<file path="src/rtl/core_dispatch_ctrl.sv">
// Backend dispatch front: a two-wide in-order instruction queue plus the
// redirect, idle/wake and icache maintenance controls sent back to the frontend.
module core_dispatch_ctrl #(
    parameter int PAYLOAD_W = 128,
    parameter int QDEPTH    = 4
) (
    input  logic                   clk,
    input  logic                   rst,
    input  logic [1:0]             inst_valid_i,
    input  logic [2*PAYLOAD_W-1:0] inst_i,
    output logic [1:0]             take_num_o,
    output logic [1:0]             issue_valid_o,
    output logic [2*PAYLOAD_W-1:0] issue_o,
    input  logic [1:0]             issue_num_i,
    input  logic                   redirect_i,
    input  logic [31:0]            redirect_target_i,
    input  logic                   wait_inst_i,
    input  logic                   int_detect_i,
    input  logic                   cacop_valid_i,
    input  logic [1:0]             cacop_i,
    input  logic [31:0]            cacop_addr_i,
    output logic                   cacop_done_o,
    output logic                   rst_jmp_o,
    output logic [31:0]            rst_jmp_target_o,
    output logic                   wait_inst_o,
    output logic                   int_detect_o,
    output logic                   icache_op_valid_o,
    output logic [1:0]             icache_op_o,
    output logic [31:0]            icacheop_addr_o,
    input  logic                   icache_ready_i
);
    localparam int PTR_W = $clog2(QDEPTH);
    localparam int CNT_W = PTR_W + 1;
    localparam logic [CNT_W-1:0] DEPTH_C = CNT_W'(QDEPTH);

    typedef enum logic {RUN, IDLE} run_state_e;
    typedef enum logic [1:0] {C_IDLE, C_SEND, C_GAP, C_WAIT} cac_state_e;

    logic [PAYLOAD_W-1:0] mem_q [QDEPTH];
    logic [PAYLOAD_W-1:0] mem_d [QDEPTH];
    logic [PTR_W-1:0]     head_q, head_d, tail_q, tail_d, head_p1, tail_p1;
    logic [CNT_W-1:0]     count_q, count_d;
    logic [CNT_W-1:0]     pop_cnt, free_cnt;
    logic [1:0]           pop2, take_num;
    logic                 issue_block;

    run_state_e           run_q, run_d;
    cac_state_e           cac_q, cac_d;
    logic [1:0]           cac_op_q, cac_op_d;
    logic [31:0]          cac_addr_q, cac_addr_d;
    logic                 done_q, done_d;
    logic                 rst_jmp_q, rst_jmp_d;
    logic [31:0]          rst_jmp_target_q, rst_jmp_target_d;
    logic                 wait_q, wait_d, int_q, int_d;

    assign head_p1 = head_q + PTR_W'(1);
    assign tail_p1 = tail_q + PTR_W'(1);

    // Acceptance depends only on registered occupancy, never on issue_num_i.
    always_comb begin
        pop2     = {1'b0, inst_valid_i[0]} + {1'b0, inst_valid_i[1]};
        pop_cnt  = CNT_W'(pop2);
        free_cnt = DEPTH_C - count_q;
        take_num = 2'd0;
        if (!rst && !redirect_i && !rst_jmp_q) begin
            take_num = (pop_cnt < free_cnt) ? pop2 : free_cnt[1:0];
        end
    end

    assign take_num_o    = take_num;
    assign issue_block   = rst || redirect_i || rst_jmp_q || (run_q == IDLE);
    assign issue_valid_o = issue_block ? 2'b00 : {count_q >= CNT_W'(2), count_q != '0};
    assign issue_o       = {mem_q[head_p1], mem_q[head_q]};

    always_comb begin
        count_d = count_q + CNT_W'(take_num) - CNT_W'(issue_num_i);
        head_d  = head_q + PTR_W'(issue_num_i);
        tail_d  = tail_q + PTR_W'(take_num);
        if (redirect_i) begin
            count_d = '0;
            head_d  = tail_q;
        end
    end

    // Slot 0 lands at tail, slot 1 at tail+1.
    for (genvar gi = 0; gi < QDEPTH; gi++) begin : g_entry
        assign mem_d[gi] = (take_num != 2'd0 && tail_q == PTR_W'(gi)) ? inst_i[PAYLOAD_W-1:0] :
                           (take_num == 2'd2 && tail_p1 == PTR_W'(gi)) ? inst_i[2*PAYLOAD_W-1:PAYLOAD_W] :
                           mem_q[gi];
    end

    always_ff @(posedge clk) begin
        for (int i = 0; i < QDEPTH; i++) begin
            mem_q[i] <= mem_d[i];
        end
    end

    always_comb begin
        run_d = run_q;
        case (run_q)
            RUN:     if (wait_inst_i && !int_detect_i) run_d = IDLE;
            IDLE:    if (int_detect_i) run_d = RUN;
            default: run_d = RUN;
        endcase
    end

    // done_q guards C_IDLE so the still-held request is not re-accepted on the done cycle.
    always_comb begin
        cac_d             = cac_q;
        cac_op_d          = cac_op_q;
        cac_addr_d        = cac_addr_q;
        done_d            = 1'b0;
        icache_op_valid_o = 1'b0;
        case (cac_q)
            C_IDLE: begin
                if (cacop_valid_i && !done_q) begin
                    cac_d      = C_SEND;
                    cac_op_d   = cacop_i;
                    cac_addr_d = cacop_addr_i;
                end
            end
            C_SEND: begin
                icache_op_valid_o = 1'b1;
                cac_d             = C_GAP;
            end
            C_GAP:  cac_d = C_WAIT;
            C_WAIT: begin
                if (icache_ready_i) begin
                    done_d = 1'b1;
                    cac_d  = C_IDLE;
                end
            end
            default: cac_d = C_IDLE;
        endcase
    end

    assign rst_jmp_d        = redirect_i;
    assign rst_jmp_target_d = redirect_i ? redirect_target_i : rst_jmp_target_q;
    assign wait_d           = wait_inst_i;
    assign int_d            = int_detect_i;

    always_ff @(posedge clk) begin
        if (rst) begin
            head_q           <= '0;
            tail_q           <= '0;
            count_q          <= '0;
            run_q            <= RUN;
            cac_q            <= C_IDLE;
            cac_op_q         <= 2'd0;
            cac_addr_q       <= 32'd0;
            done_q           <= 1'b0;
            rst_jmp_q        <= 1'b0;
            rst_jmp_target_q <= 32'd0;
            wait_q           <= 1'b0;
            int_q            <= 1'b0;
        end else begin
            head_q           <= head_d;
            tail_q           <= tail_d;
            count_q          <= count_d;
            run_q            <= run_d;
            cac_q            <= cac_d;
            cac_op_q         <= cac_op_d;
            cac_addr_q       <= cac_addr_d;
            done_q           <= done_d;
            rst_jmp_q        <= rst_jmp_d;
            rst_jmp_target_q <= rst_jmp_target_d;
            wait_q           <= wait_d;
            int_q            <= int_d;
        end
    end

    assign rst_jmp_o        = rst_jmp_q;
    assign rst_jmp_target_o = rst_jmp_target_q;
    assign wait_inst_o      = wait_q;
    assign int_detect_o     = int_q;
    assign icache_op_o      = cac_op_q;
    assign icacheop_addr_o  = cac_addr_q;
    assign cacop_done_o     = done_q;

    assert property (@(posedge clk) disable iff (rst) inst_valid_i != 2'b10);
    assert property (@(posedge clk) disable iff (rst)
        issue_num_i <= ({1'b0, issue_valid_o[0]} + {1'b0, issue_valid_o[1]}));
endmodule

</file>
<file path="config.mk">
export PLATFORM = asap7
export DESIGN_NAME = core_dispatch_ctrl
export DESIGN_NICKNAME = d
export VERILOG_FILES = /design/src/rtl/core_dispatch_ctrl.sv
export SDC_FILE = /design/constraint.sdc
export NUM_CORES = 1
export LEC_CHECK = 0
export BUFFER_PORTS_ARGS = -buffer_cell BUFx2_ASAP7_75t_R
export CAP_MARGIN = 15
export CORE_MARGIN = 3
export CORE_UTILIZATION = 50
export CORNER = BC
export DETAILED_ROUTE_END_ITERATION = 6
export GPL_TIMING_DRIVEN = 0
export PLACE_DENSITY = 0.74
export SYNTH_ARGS = -nofsm -noshare
export SYNTH_HDL_FRONTEND = slang
export SYNTH_SLANG_ARGS = --single-unit
export TNS_END_PERCENT = 10
</file>
<file path="constraint.sdc">
# times in ps, capacitances in fF
create_clock -name clk -period 950 [get_ports clk]
set_clock_uncertainty 20 [all_clocks]
set_input_delay 190 -clock clk [delete_from_list [all_inputs] [get_ports clk]]
set_output_delay 190 -clock clk [all_outputs]
set_load 1 [all_outputs]
</file>
# After elaboration in Yosys (flattened, before gate mapping)
# Memory sizes are Yosys's and may differ from the RTL's. A register that Yosys moved wholly into a read port is not among the register bits.
# Index checks and enable logic that the tools add are counted.
[word_totals]
wordCells = 99
memories = 1
latchBits = 0
ramBits = 512
rom_bits = 0
register_bits = 80
[mem_list]
columns = ["memory", "words", "width", "read_ports", "rd_clocked_by_memory_dff", "write_ports", "line_no", "source"]
rows = [
  ["mem_q", 4, 128, 2, 1, 2, "39", "logic [PAYLOAD_W-1:0] mem_q [QDEPTH];"],
]
[op_classes]
shift = 0
magnitude_cmp = 2
div = 0
multipliers = 0
bitwise_logic = 2
n_mux = 27
add_sub_neg = 8
reduce_logical = 31
eq_ne = 16
[ops]
columns = ["operator", "n"]
rows = [
  ["128-bit two-way mux", 10],
  ["128-bit OR reduction", 2],
  ["2-bit two-way mux", 9],
  ["2-bit equality test (second input constant)", 7],
  ["1-bit logical AND", 12],
  ["2-bit != test (second input constant)", 6],
  ["2-bit one-hot mux with 4 select lines", 1],
  ["2-bit by 1-bit equality test with 1-bit output (second input constant)", 3],
  ["2-bit logical NOT", 3],
  ["1-bit two-way mux", 6],
  ["1-bit logical NOT", 5],
  ["2-bit by 1-bit adder with 2-bit output (second input constant)", 2],
  ["2-bit adder", 2],
  ["2-bit AND reduction", 2],
  ["2-bit OR reduction", 2],
  ["3-bit by 2-bit adder with 3-bit output", 1],
  ["3-bit by 2-bit >= comparator with 1-bit output (second input constant)", 1],
  ["1-bit logical OR", 3],
  ["2-bit by 3-bit less-than comparator with 1-bit output", 1],
  ["3-bit nonzero test", 1],
  ["3-bit by 2-bit subtractor with 3-bit output", 1],
  ["3-bit subtractor (first input constant)", 1],
  ["1-bit by 1-bit adder with 2-bit output", 1],
  ["1-bit inverter", 2],
  ["other kinds (2)", 2],
]

# Depth between registers and ports, before layout
# Gate-level depths: netlist of the first run.
[depth]
word_depth = 9
depth_mapped = 11

# Worst setup path after synthesis of the first run
# No wires, ideal clock.
[synth_path]
path_kind = "in2out"
startpoint = "input port inst_valid_i[0]"
endpoint = "output port take_num_o[1]"
path_stages = 6
arrival_time_ps = 280.2
path_slack_ps = 459.8
t_required_ps = 740.0
cell_sequence = "NAND2x1 -> AOI21x1 -> BUFx2 -> BUFx2 -> NAND2x1 -> INVx1"
[synth_via]
elab_chain_len = 4
[synth_lines]
columns = ["element", "line_no", "source"]
rows = [
  ["start: declaration", "9", "input logic [1:0] inst_valid_i,"],
  ["1-bit by 1-bit adder with 2-bit output *", "61", "pop2 = {1'b0, inst_valid_i[0]} + {1'b0, inst_valid_i[1]};"],
  ["2-bit by 3-bit less-than comparator with 1-bit output", "66", "take_num = (pop_cnt < free_cnt) ? pop2 : free_cnt[1:0];"],
  ["2-bit two-way mux *", "66", ""],
  ["2-bit two-way mux *", "65", "if (!rst && !redirect_i && !rst_jmp_q) begin"],
  ["end: declaration", "11", "output logic [1:0] take_num_o,"],
]
# Mark *: on every way between the ends. The rest lies on a longest branch, timed or not.

# Worst setup path in the final report of the first run
# Same ends and word-level chain as after synthesis.

==> flow_metrics.env, run 1 <==
export IMPL_htree_levels=2
export IMPL_cpMaxStageDelayCell="BUFx2"
export IMPL_timing_critical_path_fanout_max=10
export IMPL_critPathMostFrequentCell="BUFx2"
export IMPL_fmax_ghz=1.80
export IMPL_finalWeightedCongestion=0.622
export IMPL_die_height_um=37.5
export IMPL_seq_area_um2=173
export IMPL_clkSinkCount=592
export IMPL_worst_r2r_setup_slack_ps=606
export IMPL_drive_gt1_frac=0.386
export IMPL_max_slew_violation_count=0
export IMPL_setup_violations=0
export IMPL_die_area_mm2=0.00141
export IMPL_grt_m2_usage=0.299
export IMPL_drtIter0Drc=1241
export IMPL_critical_path_buf_inv_count=5
export IMPL_number_of_buffers_between_clock_root_and_the_deepest_sink=3
export IMPL_power_ir_vdd_worst_v=0.00203
export IMPL_routed_wire_length_um=18200
export IMPL_worst_path_dominant_cell_family="buffers and inverters"
export IMPL_drt_first_pass_iters=4
export IMPL_netlist_area_um2=496
export IMPL_worst_hold_path_type="reg -> reg"
export IMPL_route_detailed_vias_per_inst=8.58
export IMPL_cp_start_kind="input pin"
export IMPL_timing_setup_critical_path_class="in -> out"
export IMPL_register_area_share_after_synthesis=0.348
export IMPL_floorplan_io_pins=664
export IMPL_gr_usage_m4=0.105
export IMPL_design_area_um2=567
export IMPL_area_growth_pct=14.3
export IMPL_wl_per_cell_um=3.52
export IMPL_n_fill_cell=5560
export IMPL_worstMarginPinSlew_ps=103
export IMPL_worst_setup_path_end_kind="primary output"
export IMPL_port_buffers=661
export IMPL_cts_tree="built"
export IMPL_hpwl_reported_at_the_end_of_detailed_placement_um=13900
export IMPL_timing_hold_violations_final=0
export IMPL_yosys_warnings=1
export IMPL_placement_cell_area_um2=552
export IMPL_worst_path_stages=8
export IMPL_syn_inst=4178
export IMPL_run_status="finished clean"
export IMPL_layout_common_cells="BUFx2, NAND2x1, INVx1"
export IMPL_final_antenna_net_count=0
export IMPL_cell_breakdown_of_the_critical_path="BUFx2 > NAND2x1 > AOI21x1 > BUFx2 > BUFx2 > NAND2x1 > INVx1 > BUFx2"
export IMPL_synth_top_cell_area_share=0.348
export IMPL_cts_inserted_buffers=34
export IMPL_rows=115
export IMPL_worst_r2r_startpoint="count_q[1]$_SDFF_PP0_"
export IMPL_global_route_wire_length_before_repair_um=25000
export IMPL_netlist_cell_type_count=29
export IMPL_reg2regPathDepth=10
export IMPL_setup_tns_ps=0
export IMPL_multiInputGateArea_um2=262
export IMPL_initial_core_util=0.508
export IMPL_most_common_library_cell_in_the_layout_ignoring_fill_and_taps="BUFx2"
export IMPL_static_leakage_power_uw=0.367
export IMPL_design_core_area_um2=976
export IMPL_insertedDiodeCount=0
export IMPL_syn_mean_instance_area_um2=0.119
export IMPL_min_period_ps=555
export IMPL_grt_start_max_net_pins=27
export IMPL_gr_max_usage_layer="M2"
export IMPL_post_route_core_utilization=0.581
export IMPL_hold_path_end="mem_q[3][39]$_DFFE_PP_"
export IMPL_dieWidth_um=37.5
export IMPL_grt_pass1_vias=38600
export IMPL_power_density_mw_per_mm2=6170
export IMPL_hold_start="mem_q[3][39]$_DFFE_PP_"
export IMPL_setup_repair_after_global_routing_missed_its_margin="false"
export IMPL_vias=44500
export IMPL_timing_slew_headroom=0.678
export IMPL_synth_ff_latch_count=592
export IMPL_grtUsageTotal=0.146
export IMPL_syn_nets=4513
export IMPL_max_incr_delay_on_cp_ps=35
export IMPL_worst_hold_path_num_cells=1
export IMPL_cells_taking_the_most_area_after_synthesis="DFFHQNx1, OA211x2, NAND2x1"
export IMPL_post_layout_nets=5210
export IMPL_grt_use_m3=0.262
export IMPL_asyncSetResetFlopFracSynth=0
export IMPL_netlist_top_cell_by_area="DFFHQNx1"
export IMPL_drv_cap=0
export IMPL_synth_flop_cell="DFFHQNx1"
export IMPL_holdBufCountCts=0
export IMPL_cts_reportedPaths_clkPinSlew_ps=16
export IMPL_cts_post_setup_buffers_inserted=0
export IMPL_required_ps=740
export IMPL_total_global_routing_overflow=0
export IMPL_r2r_end="count_q[2]$_SDFF_PP0_"
export IMPL_clk_insertion_delay_late_ps=76
export IMPL_drc=0
export IMPL_post_route_fraction_of_the_period_consumed_by_the_critical_path=0.584
export IMPL_cts_resized_gates=0
export IMPL_timing_critical_path_arrival_ps=345
export IMPL_cts_root_buf="BUFx8"
stage by stage:
| step | total power (uW) | instances | setup WS, ps | hold slack (ps) |
|---|---|---|---|---|
| 4_1_cts | 3490 | 5188 | 397 | 15.4 |
| 6_report | 3500 | 5188 | 395 | 15.2 |
| 2_1_floorplan | 2400 | 4178 | 460 | 14.3 |
| 3_5_place_dp | 2770 | 5127 | 397 | 15.2 |
| 3_3_place_gp | 2760 | 5127 | 397 | 14.8 |
| 5_1_grt | 3590 | 5188 | 389 | 15.8 |
registers in the layout, summed over array words and instances (netlist names):
signal,count
run_q,1
rst_jmp_target_o,32
cacop_done_o,1
wait_inst_o,1
head_q,2
cac_q,2
rst_jmp_o,1
mem_q,512
int_detect_o,1
count_q,3
icacheop_addr_o,32
icache_op_o,2
tail_q,2
cell usage after synthesis, drive strengths merged (6+ instances only):
cell,instances
OA211,579
AO32,256
INV,642
BUF,424
AO21,582
AND2,10
AOI21,6
OA21,146
AOI22,242
DFFHQN,592
NAND2,666
worst max path at each step:
stage,slack (ps),to,from
finish,395,take_num_o[1],inst_valid_i[0]
detailed placement,397,take_num_o[1],inst_valid_i[0]
global route,389,take_num_o[1],inst_valid_i[0]
global placement,397,take_num_o[1],inst_valid_i[0]
floorplan,460,take_num_o[1],inst_valid_i[0]
CTS,397,take_num_o[1],inst_valid_i[0]
power breakdown:
part / internal [uW] / leakage (uW) / total, uW / switching (uW)
logic: 648 / 0.265 / 1250 / 598
clock network: 384 / 0.0136 / 757 / 373
registers: 1330 / 0.0883 / 1500 / 169
logic make-up after synthesis:
logic type	after synthesis	share of synthesized area
AND/OR/NAND/NOR	693	0.122
buffers and inverters	1066	0.122
XOR/XNOR	7	0.00226
AO/OA/AOI/OAI	1818	0.404
adder cells (fa/ha/maj)	2	0.000823
flip-flops	592	0.348
layout make-up:
cell class | count | share of cell area
Tap cell | 288 | 0.0148
Buffer | 424 | 0.0575
Clock inverter | 11 | 0.00301
Inverter | 642 | 0.0495
Multi-Input combinational cell | 2520 | 0.463
Sequential cell | 592 | 0.305
Clock buffer | 50 | 0.0225
Timing Repair Buffer | 661 | 0.0850
routing by layer:
layer | part of all wire | vias up | wire length, um
M7 | 0 | - | 0
M6 | 0.0012 | 0 | 21
M5 | 0.067 | 20 | 1220
M4 | 0.21 | 638 | 3790
M3 | 0.42 | 4503 | 7640
M2 | 0.31 | 23300 | 5570
M1 | - | 16100 | -
No activity file was read; power rests on OpenSTA's default activity.
==> inputs of run 2 (changes only) <==
- PLACE_DENSITY: 0.74 -> 0.76
- clock period: 950 -> 480 ps (I/O delays scaled with it)
==> run 2 against run 1 <==
Worst hold slack worse by 1.2 ps. First-iteration DRC count shrank 2.4%. Sequential share of layout area about the same. Total power up 99%. Routed wire length up 0.33%. Clock power grew 100%. Count of clock-buffer cells in the layout up 1. Critical path depth shrank 2. Highest routed layer unchanged.
==> flow_metrics.env, run 2 (same netlist as run 1, synthesis figures left out) <==
export IMPL_run_status="finished clean"
export IMPL_static_leakage_power_uw=0.368
export IMPL_timing_critical_path_arrival_ps=327
export IMPL_htree_levels=2
export IMPL_setup_violations=0
export IMPL_vias=44700
export IMPL_routed_wire_length_um=18300
export IMPL_post_layout_total_power_uw=6960
export IMPL_cp_start_kind="register"
export IMPL_layout_common_cells="BUFx2, NAND2x1, INVx1"
export IMPL_clkSinkCount=592
export IMPL_design_core_area_um2=976
export IMPL_timing_critical_path_fanout_max=10
export IMPL_cts_post_setup_buffers_inserted=0
export IMPL_rows=115
export IMPL_finalWeightedCongestion=0.623
export IMPL_dieWidth_um=37.5
export IMPL_grt_start_max_net_pins=26
export IMPL_number_of_buffers_between_clock_root_and_the_deepest_sink=3
export IMPL_timing_setup_critical_path_class="reg -> out"
export IMPL_total_global_routing_overflow=0
export IMPL_worst_setup_path_end_kind="primary output"
export IMPL_cts_inserted_buffers=34
export IMPL_power_ir_vdd_worst_v=0.00467
export IMPL_setup_tns_ps=0
export IMPL_numPlacedInstances=5127
export IMPL_die_height_um=37.5
export IMPL_grt_pass1_vias=38700
export IMPL_min_period_ps=443
export IMPL_area_growth_pct=14.4
export IMPL_post_route_fraction_of_the_period_consumed_by_the_critical_path=0.923
export IMPL_cts_root_buf="BUFx8"
export IMPL_largest_reg_flops=512
export IMPL_timing_hold_violations_final=0
export IMPL_final_antenna_net_count=0
export IMPL_hold_slack_ps=14.0
export IMPL_fmax_ghz=2.26
export IMPL_cts_tree="built"
export IMPL_power_density_mw_per_mm2=12300
export IMPL_post_route_core_utilization=0.581
export IMPL_port_buffers=661
export IMPL_required_ps=364
export IMPL_finalNonFillerCells=5186
export IMPL_global_route_wire_length_before_repair_um=25100
export IMPL_timing_slew_headroom=0.660
export IMPL_clk_insertion_delay_late_ps=74
export IMPL_max_slew_violation_count=0
export IMPL_top_register="mem_q"
export IMPL_drv_cap=0
export IMPL_worst_hold_path_type="in -> reg"
export IMPL_hpwl_reported_at_the_end_of_detailed_placement_um=14000
export IMPL_wl_per_cell_um=3.53
export IMPL_route_m4_wl_um=4010
export IMPL_initial_core_util=0.508
export IMPL_route_detailed_vias_per_inst=8.62
export IMPL_floorplan_io_pins=664
export IMPL_setup_repair_after_global_routing_missed_its_margin="false"
export IMPL_worstMarginPinSlew_ps=109
export IMPL_most_common_library_cell_in_the_layout_ignoring_fill_and_taps="BUFx2"
export IMPL_drive_gt1_frac=0.385
export IMPL_drc=0
export IMPL_cts_resized_gates=0
export IMPL_holdBufCountCts=0
export IMPL_cts_reportedPaths_clkPinSlew_ps=17
export IMPL_die_area_mm2=0.00141
export IMPL_post_layout_nets=5210
export IMPL_wire_length_on_m2_um=5360
export IMPL_insertedDiodeCount=0
export IMPL_n_fill_cell=5466
export IMPL_highest_signal_layer="M6"
export IMPL_m3_wirelength_um=7650
export IMPL_drt_first_pass_iters=4
export IMPL_grtUsageTotal=0.147
export IMPL_drtIter0Drc=1211
run 2: cell count changes in the layout (fill, tap and decap cells not counted), sizes merged:
| cell | change |
|---|---|
| BUF | +1 |
| CKINVDC | -1 |
| INV | -2 |
run 2: final cells by class:
| class | instances | area, um^2 | area share |
|---|---|---|---|
| clock inverters | 8 | 0.860 | 0.00152 |
| flip-flops and latches | 592 | 173 | 0.304 |
| clock buffers | 51 | 13.8 | 0.0243 |
| multi-input cells | 2520 | 262 | 0.463 |
| well taps | 288 | 8.40 | 0.0148 |
| plain buffers | 424 | 32.6 | 0.0575 |
| repair buffers | 661 | 48.2 | 0.0850 |
| inverters | 642 | 28.1 | 0.0495 |
run 2: worst paths after layout:
path | startpoint | to | slack (ps) | cells after the start
worst max register to register | count_q[1]$_SDFF_PP0_ | count_q[2]$_SDFF_PP0_ | 138 | 10
worst min-delay path | rst | cac_q[1]$_SDFFE_PP0P_ | 14 | 2
worst min register to register | mem_q[3][125]$_DFFE_PP_ | mem_q[3][125]$_DFFE_PP_ | 15 | 1
worst max-delay path | head_q[0]$_SDFF_PP0_ | issue_o[12] | 37 | 6
run 2: worst max-delay path: stages, from the launching register on:
cell	delay [ps]
DFFHQNx1	51
INVx1	26
BUFx2	39
BUFx2	45
BUFx2	37
AO21x1	24
BUFx2	18
run 2: stage by stage:
stage	instance area, um^2	worst slack [ps]
2_1_floorplan	496	135
5_1_grt	567	34.3
4_1_cts	567	45.3
6_report	567	36.7
3_5_place_dp	552	81.9
3_3_place_gp	552	85.2
run 2: power breakdown:
group,switching (uW),internal (uW)
Sequential,332,2630
Clock,710,814
Combinational,1190,1280
run 2: metal layers:
metal | up-vias | track usage
M7 | - | 0
M6 | 0 | 0.00289
M5 | 38 | 0.0574
M4 | 609 | 0.117
M3 | 4665 | 0.263
M2 | 23300 | 0.291
M1 | 16100 | -
==> inputs of run 3 (changes only) <==
- CELL_PAD_IN_SITES_DETAIL_PLACEMENT: default -> 0
- CELL_PAD_IN_SITES_GLOBAL_PLACEMENT: default -> 2
- CORE_UTILIZATION: 50 -> 36
- PLACE_DENSITY: 0.76 -> default
- PLACE_DENSITY_LB_ADDON: default -> 0.1
- clock period: 480 -> 569 ps (I/O delays scaled with it)
==> run 3 against run 2 <==
Setup slack better by 54 ps. Sequential share of layout area decreased by 0.18 points. First-iteration DRC count shrank 3.6%. Final cell count is 1.2% higher. Register-to-register slack improved by 83 ps. Count of clock-buffer cells in the layout rose by 11. Clock power shrank 7%.
==> flow_metrics.env, run 3 (same netlist as run 1, synthesis figures left out) <==
export IMPL_run_status="finished clean"
export IMPL_timing_setup_critical_path_class="reg -> out"
export IMPL_post_route_fraction_of_the_period_consumed_by_the_critical_path=0.840
export IMPL_grt_start_max_net_pins=23
export IMPL_hold_path_end="mem_q[3][30]$_DFFE_PP_"
export IMPL_die_area_mm2=0.00186
export IMPL_number_of_buffers_between_clock_root_and_the_deepest_sink=3
export IMPL_hpwl_reported_at_the_end_of_detailed_placement_um=15300
export IMPL_setup_tns_ps=0
export IMPL_cts_tree="built"
export IMPL_clkSinkCount=592
export IMPL_reg2regPathDepth=10
export IMPL_cts_post_setup_buffers_inserted=0
export IMPL_drc=0
export IMPL_routed_wire_length_um=20700
export IMPL_largest_reg_flops=512
export IMPL_placement_cell_area_um2=554
export IMPL_worst_hold_path_type="reg -> reg"
export IMPL_drive_gt1_frac=0.387
export IMPL_multiInputGateArea_um2=262
export IMPL_htree_levels=2
export IMPL_post_layout_nets=5213
export IMPL_grtUsageTotal=0.126
export IMPL_total_global_routing_overflow=0
export IMPL_drv_cap=0
export IMPL_grt_pass1_vias=38600
export IMPL_seq_area_um2=173
export IMPL_setup_worst_path_start="head_q[0]$_SDFF_PP0_"
export IMPL_port_buffers=661
export IMPL_drtIter0Drc=1168
export IMPL_hold_start="mem_q[3][30]$_DFFE_PP_"
export IMPL_r2r_end="count_q[2]$_SDFF_PP0_"
export IMPL_setup_repair_after_global_routing_missed_its_margin="false"
export IMPL_initial_core_util=0.364
export IMPL_floorplan_io_pins=664
export IMPL_wire_length_on_m2_um=7570
export IMPL_min_period_ps=478
export IMPL_cts_inserted_buffers=37
export IMPL_timing_slew_headroom=0.699
export IMPL_static_leakage_power_uw=0.370
export IMPL_worst_r2r_setup_slack_ps=221
export IMPL_power_density_mw_per_mm2=10500
export IMPL_clk_insertion_delay_late_ps=77
export IMPL_area_growth_pct=15.1
export IMPL_cp_start_kind="register"
export IMPL_cts_root_buf="BUFx8"
export IMPL_top_register="mem_q"
export IMPL_most_common_library_cell_in_the_layout_ignoring_fill_and_taps="BUFx2"
export IMPL_drt_first_pass_iters=5
export IMPL_timing_hold_violations_final=0
export IMPL_n_fill_cell=7741
export IMPL_layout_common_cells="BUFx2, NAND2x1, INVx1"
export IMPL_fmax_ghz=2.09
export IMPL_cts_reportedPaths_clkPinSlew_ps=14
export IMPL_cts_resized_gates=0
export IMPL_vias=44500
export IMPL_worst_r2r_startpoint="count_q[1]$_SDFF_PP0_"
export IMPL_final_antenna_net_count=0
export IMPL_worstMarginPinSlew_ps=96.3
export IMPL_worst_hold_path_num_cells=1
export IMPL_m3_wirelength_um=9130
export IMPL_route_m4_wl_um=2630
export IMPL_finalWeightedCongestion=0.600
export IMPL_power_ir_vdd_worst_v=0.00292
export IMPL_timing_critical_path_arrival_ps=344
export IMPL_setup_violations=0
export IMPL_max_slew_violation_count=0
export IMPL_required_ps=435
export IMPL_route_detailed_vias_per_inst=8.47
export IMPL_holdBufCountCts=0
export IMPL_die_height_um=43.1
export IMPL_dieWidth_um=43.1
export IMPL_global_route_wire_length_before_repair_um=27600
export IMPL_design_core_area_mm2=0.00136
export IMPL_worst_setup_path_end_kind="primary output"
export IMPL_rows=136
export IMPL_insertedDiodeCount=0
export IMPL_design_area_um2=570
export IMPL_timing_critical_path_fanout_max=10
export IMPL_wl_per_cell_um=3.94
-- run 3: worst max-delay path by stage --
stage / to / slack, ps / depth (start not counted)
final: issue_o[1] / 91 / 6
after global routing: issue_o[1] / 75 / 6
after CTS: issue_o[1] / 81 / 6
after detailed placement: count_q[2]$_SDFF_PP0_ / 150 / 11
after global placement: count_q[2]$_SDFF_PP0_ / 150 / 11
after floorplan: count_q[2]$_SDFF_PP0_ / 206 / 10
-- run 3: worst max-delay path, stage by stage (launching register included) --
cell and delay (ps):
DFFHQNx1 49, INVx1 29, BUFx2 41, BUFx2 46, BUFx2 39, AO21x1 30, BUFx2 19
-- run 3: through the flow --
stage | instances | total power [uW] | setup slack, ps | util | hold WS (ps)
finish | 5248 | 6010 | 90.9 | 0.419 | 15.3
global route | 5248 | 6190 | 75.3 | 0.419 | 15.9
CTS | 5248 | 6040 | 80.6 | 0.419 | 15.4
detailed placement | 5180 | 4660 | 150 | 0.407 | 15.2
global placement | 5180 | 4650 | 150 | 0.407 | 14.9
floorplan | 4178 | 4000 | 206 | - | 14.3
-- run 3: final cells by class --
type,count,area share
multi-input cells,2520,0.460
flip-flops and latches,592,0.303
repair buffers,661,0.0845
plain buffers,424,0.0572
inverters,642,0.0492
clock buffers,62,0.0279
well taps,341,0.0174
clock inverters,6,0.000971
-- run 3: report_power, final --
group | internal (uW) | total [uW] | switching [uW]
logic | 1080 | 2100 | 1020
registers | 2220 | 2500 | 278
clock network | 786 | 1420 | 631
total | 4090 | 6010 | 1930
-- run 3: routing by layer --
| layer | GRT usage | part of all wire |
|---|---|---|
| M7 | 0 | 0 |
| M6 | 0 | 0 |
| M5 | 0.0493 | 0.065 |
| M4 | 0.0603 | 0.13 |
| M3 | 0.238 | 0.44 |
| M2 | 0.270 | 0.37 |
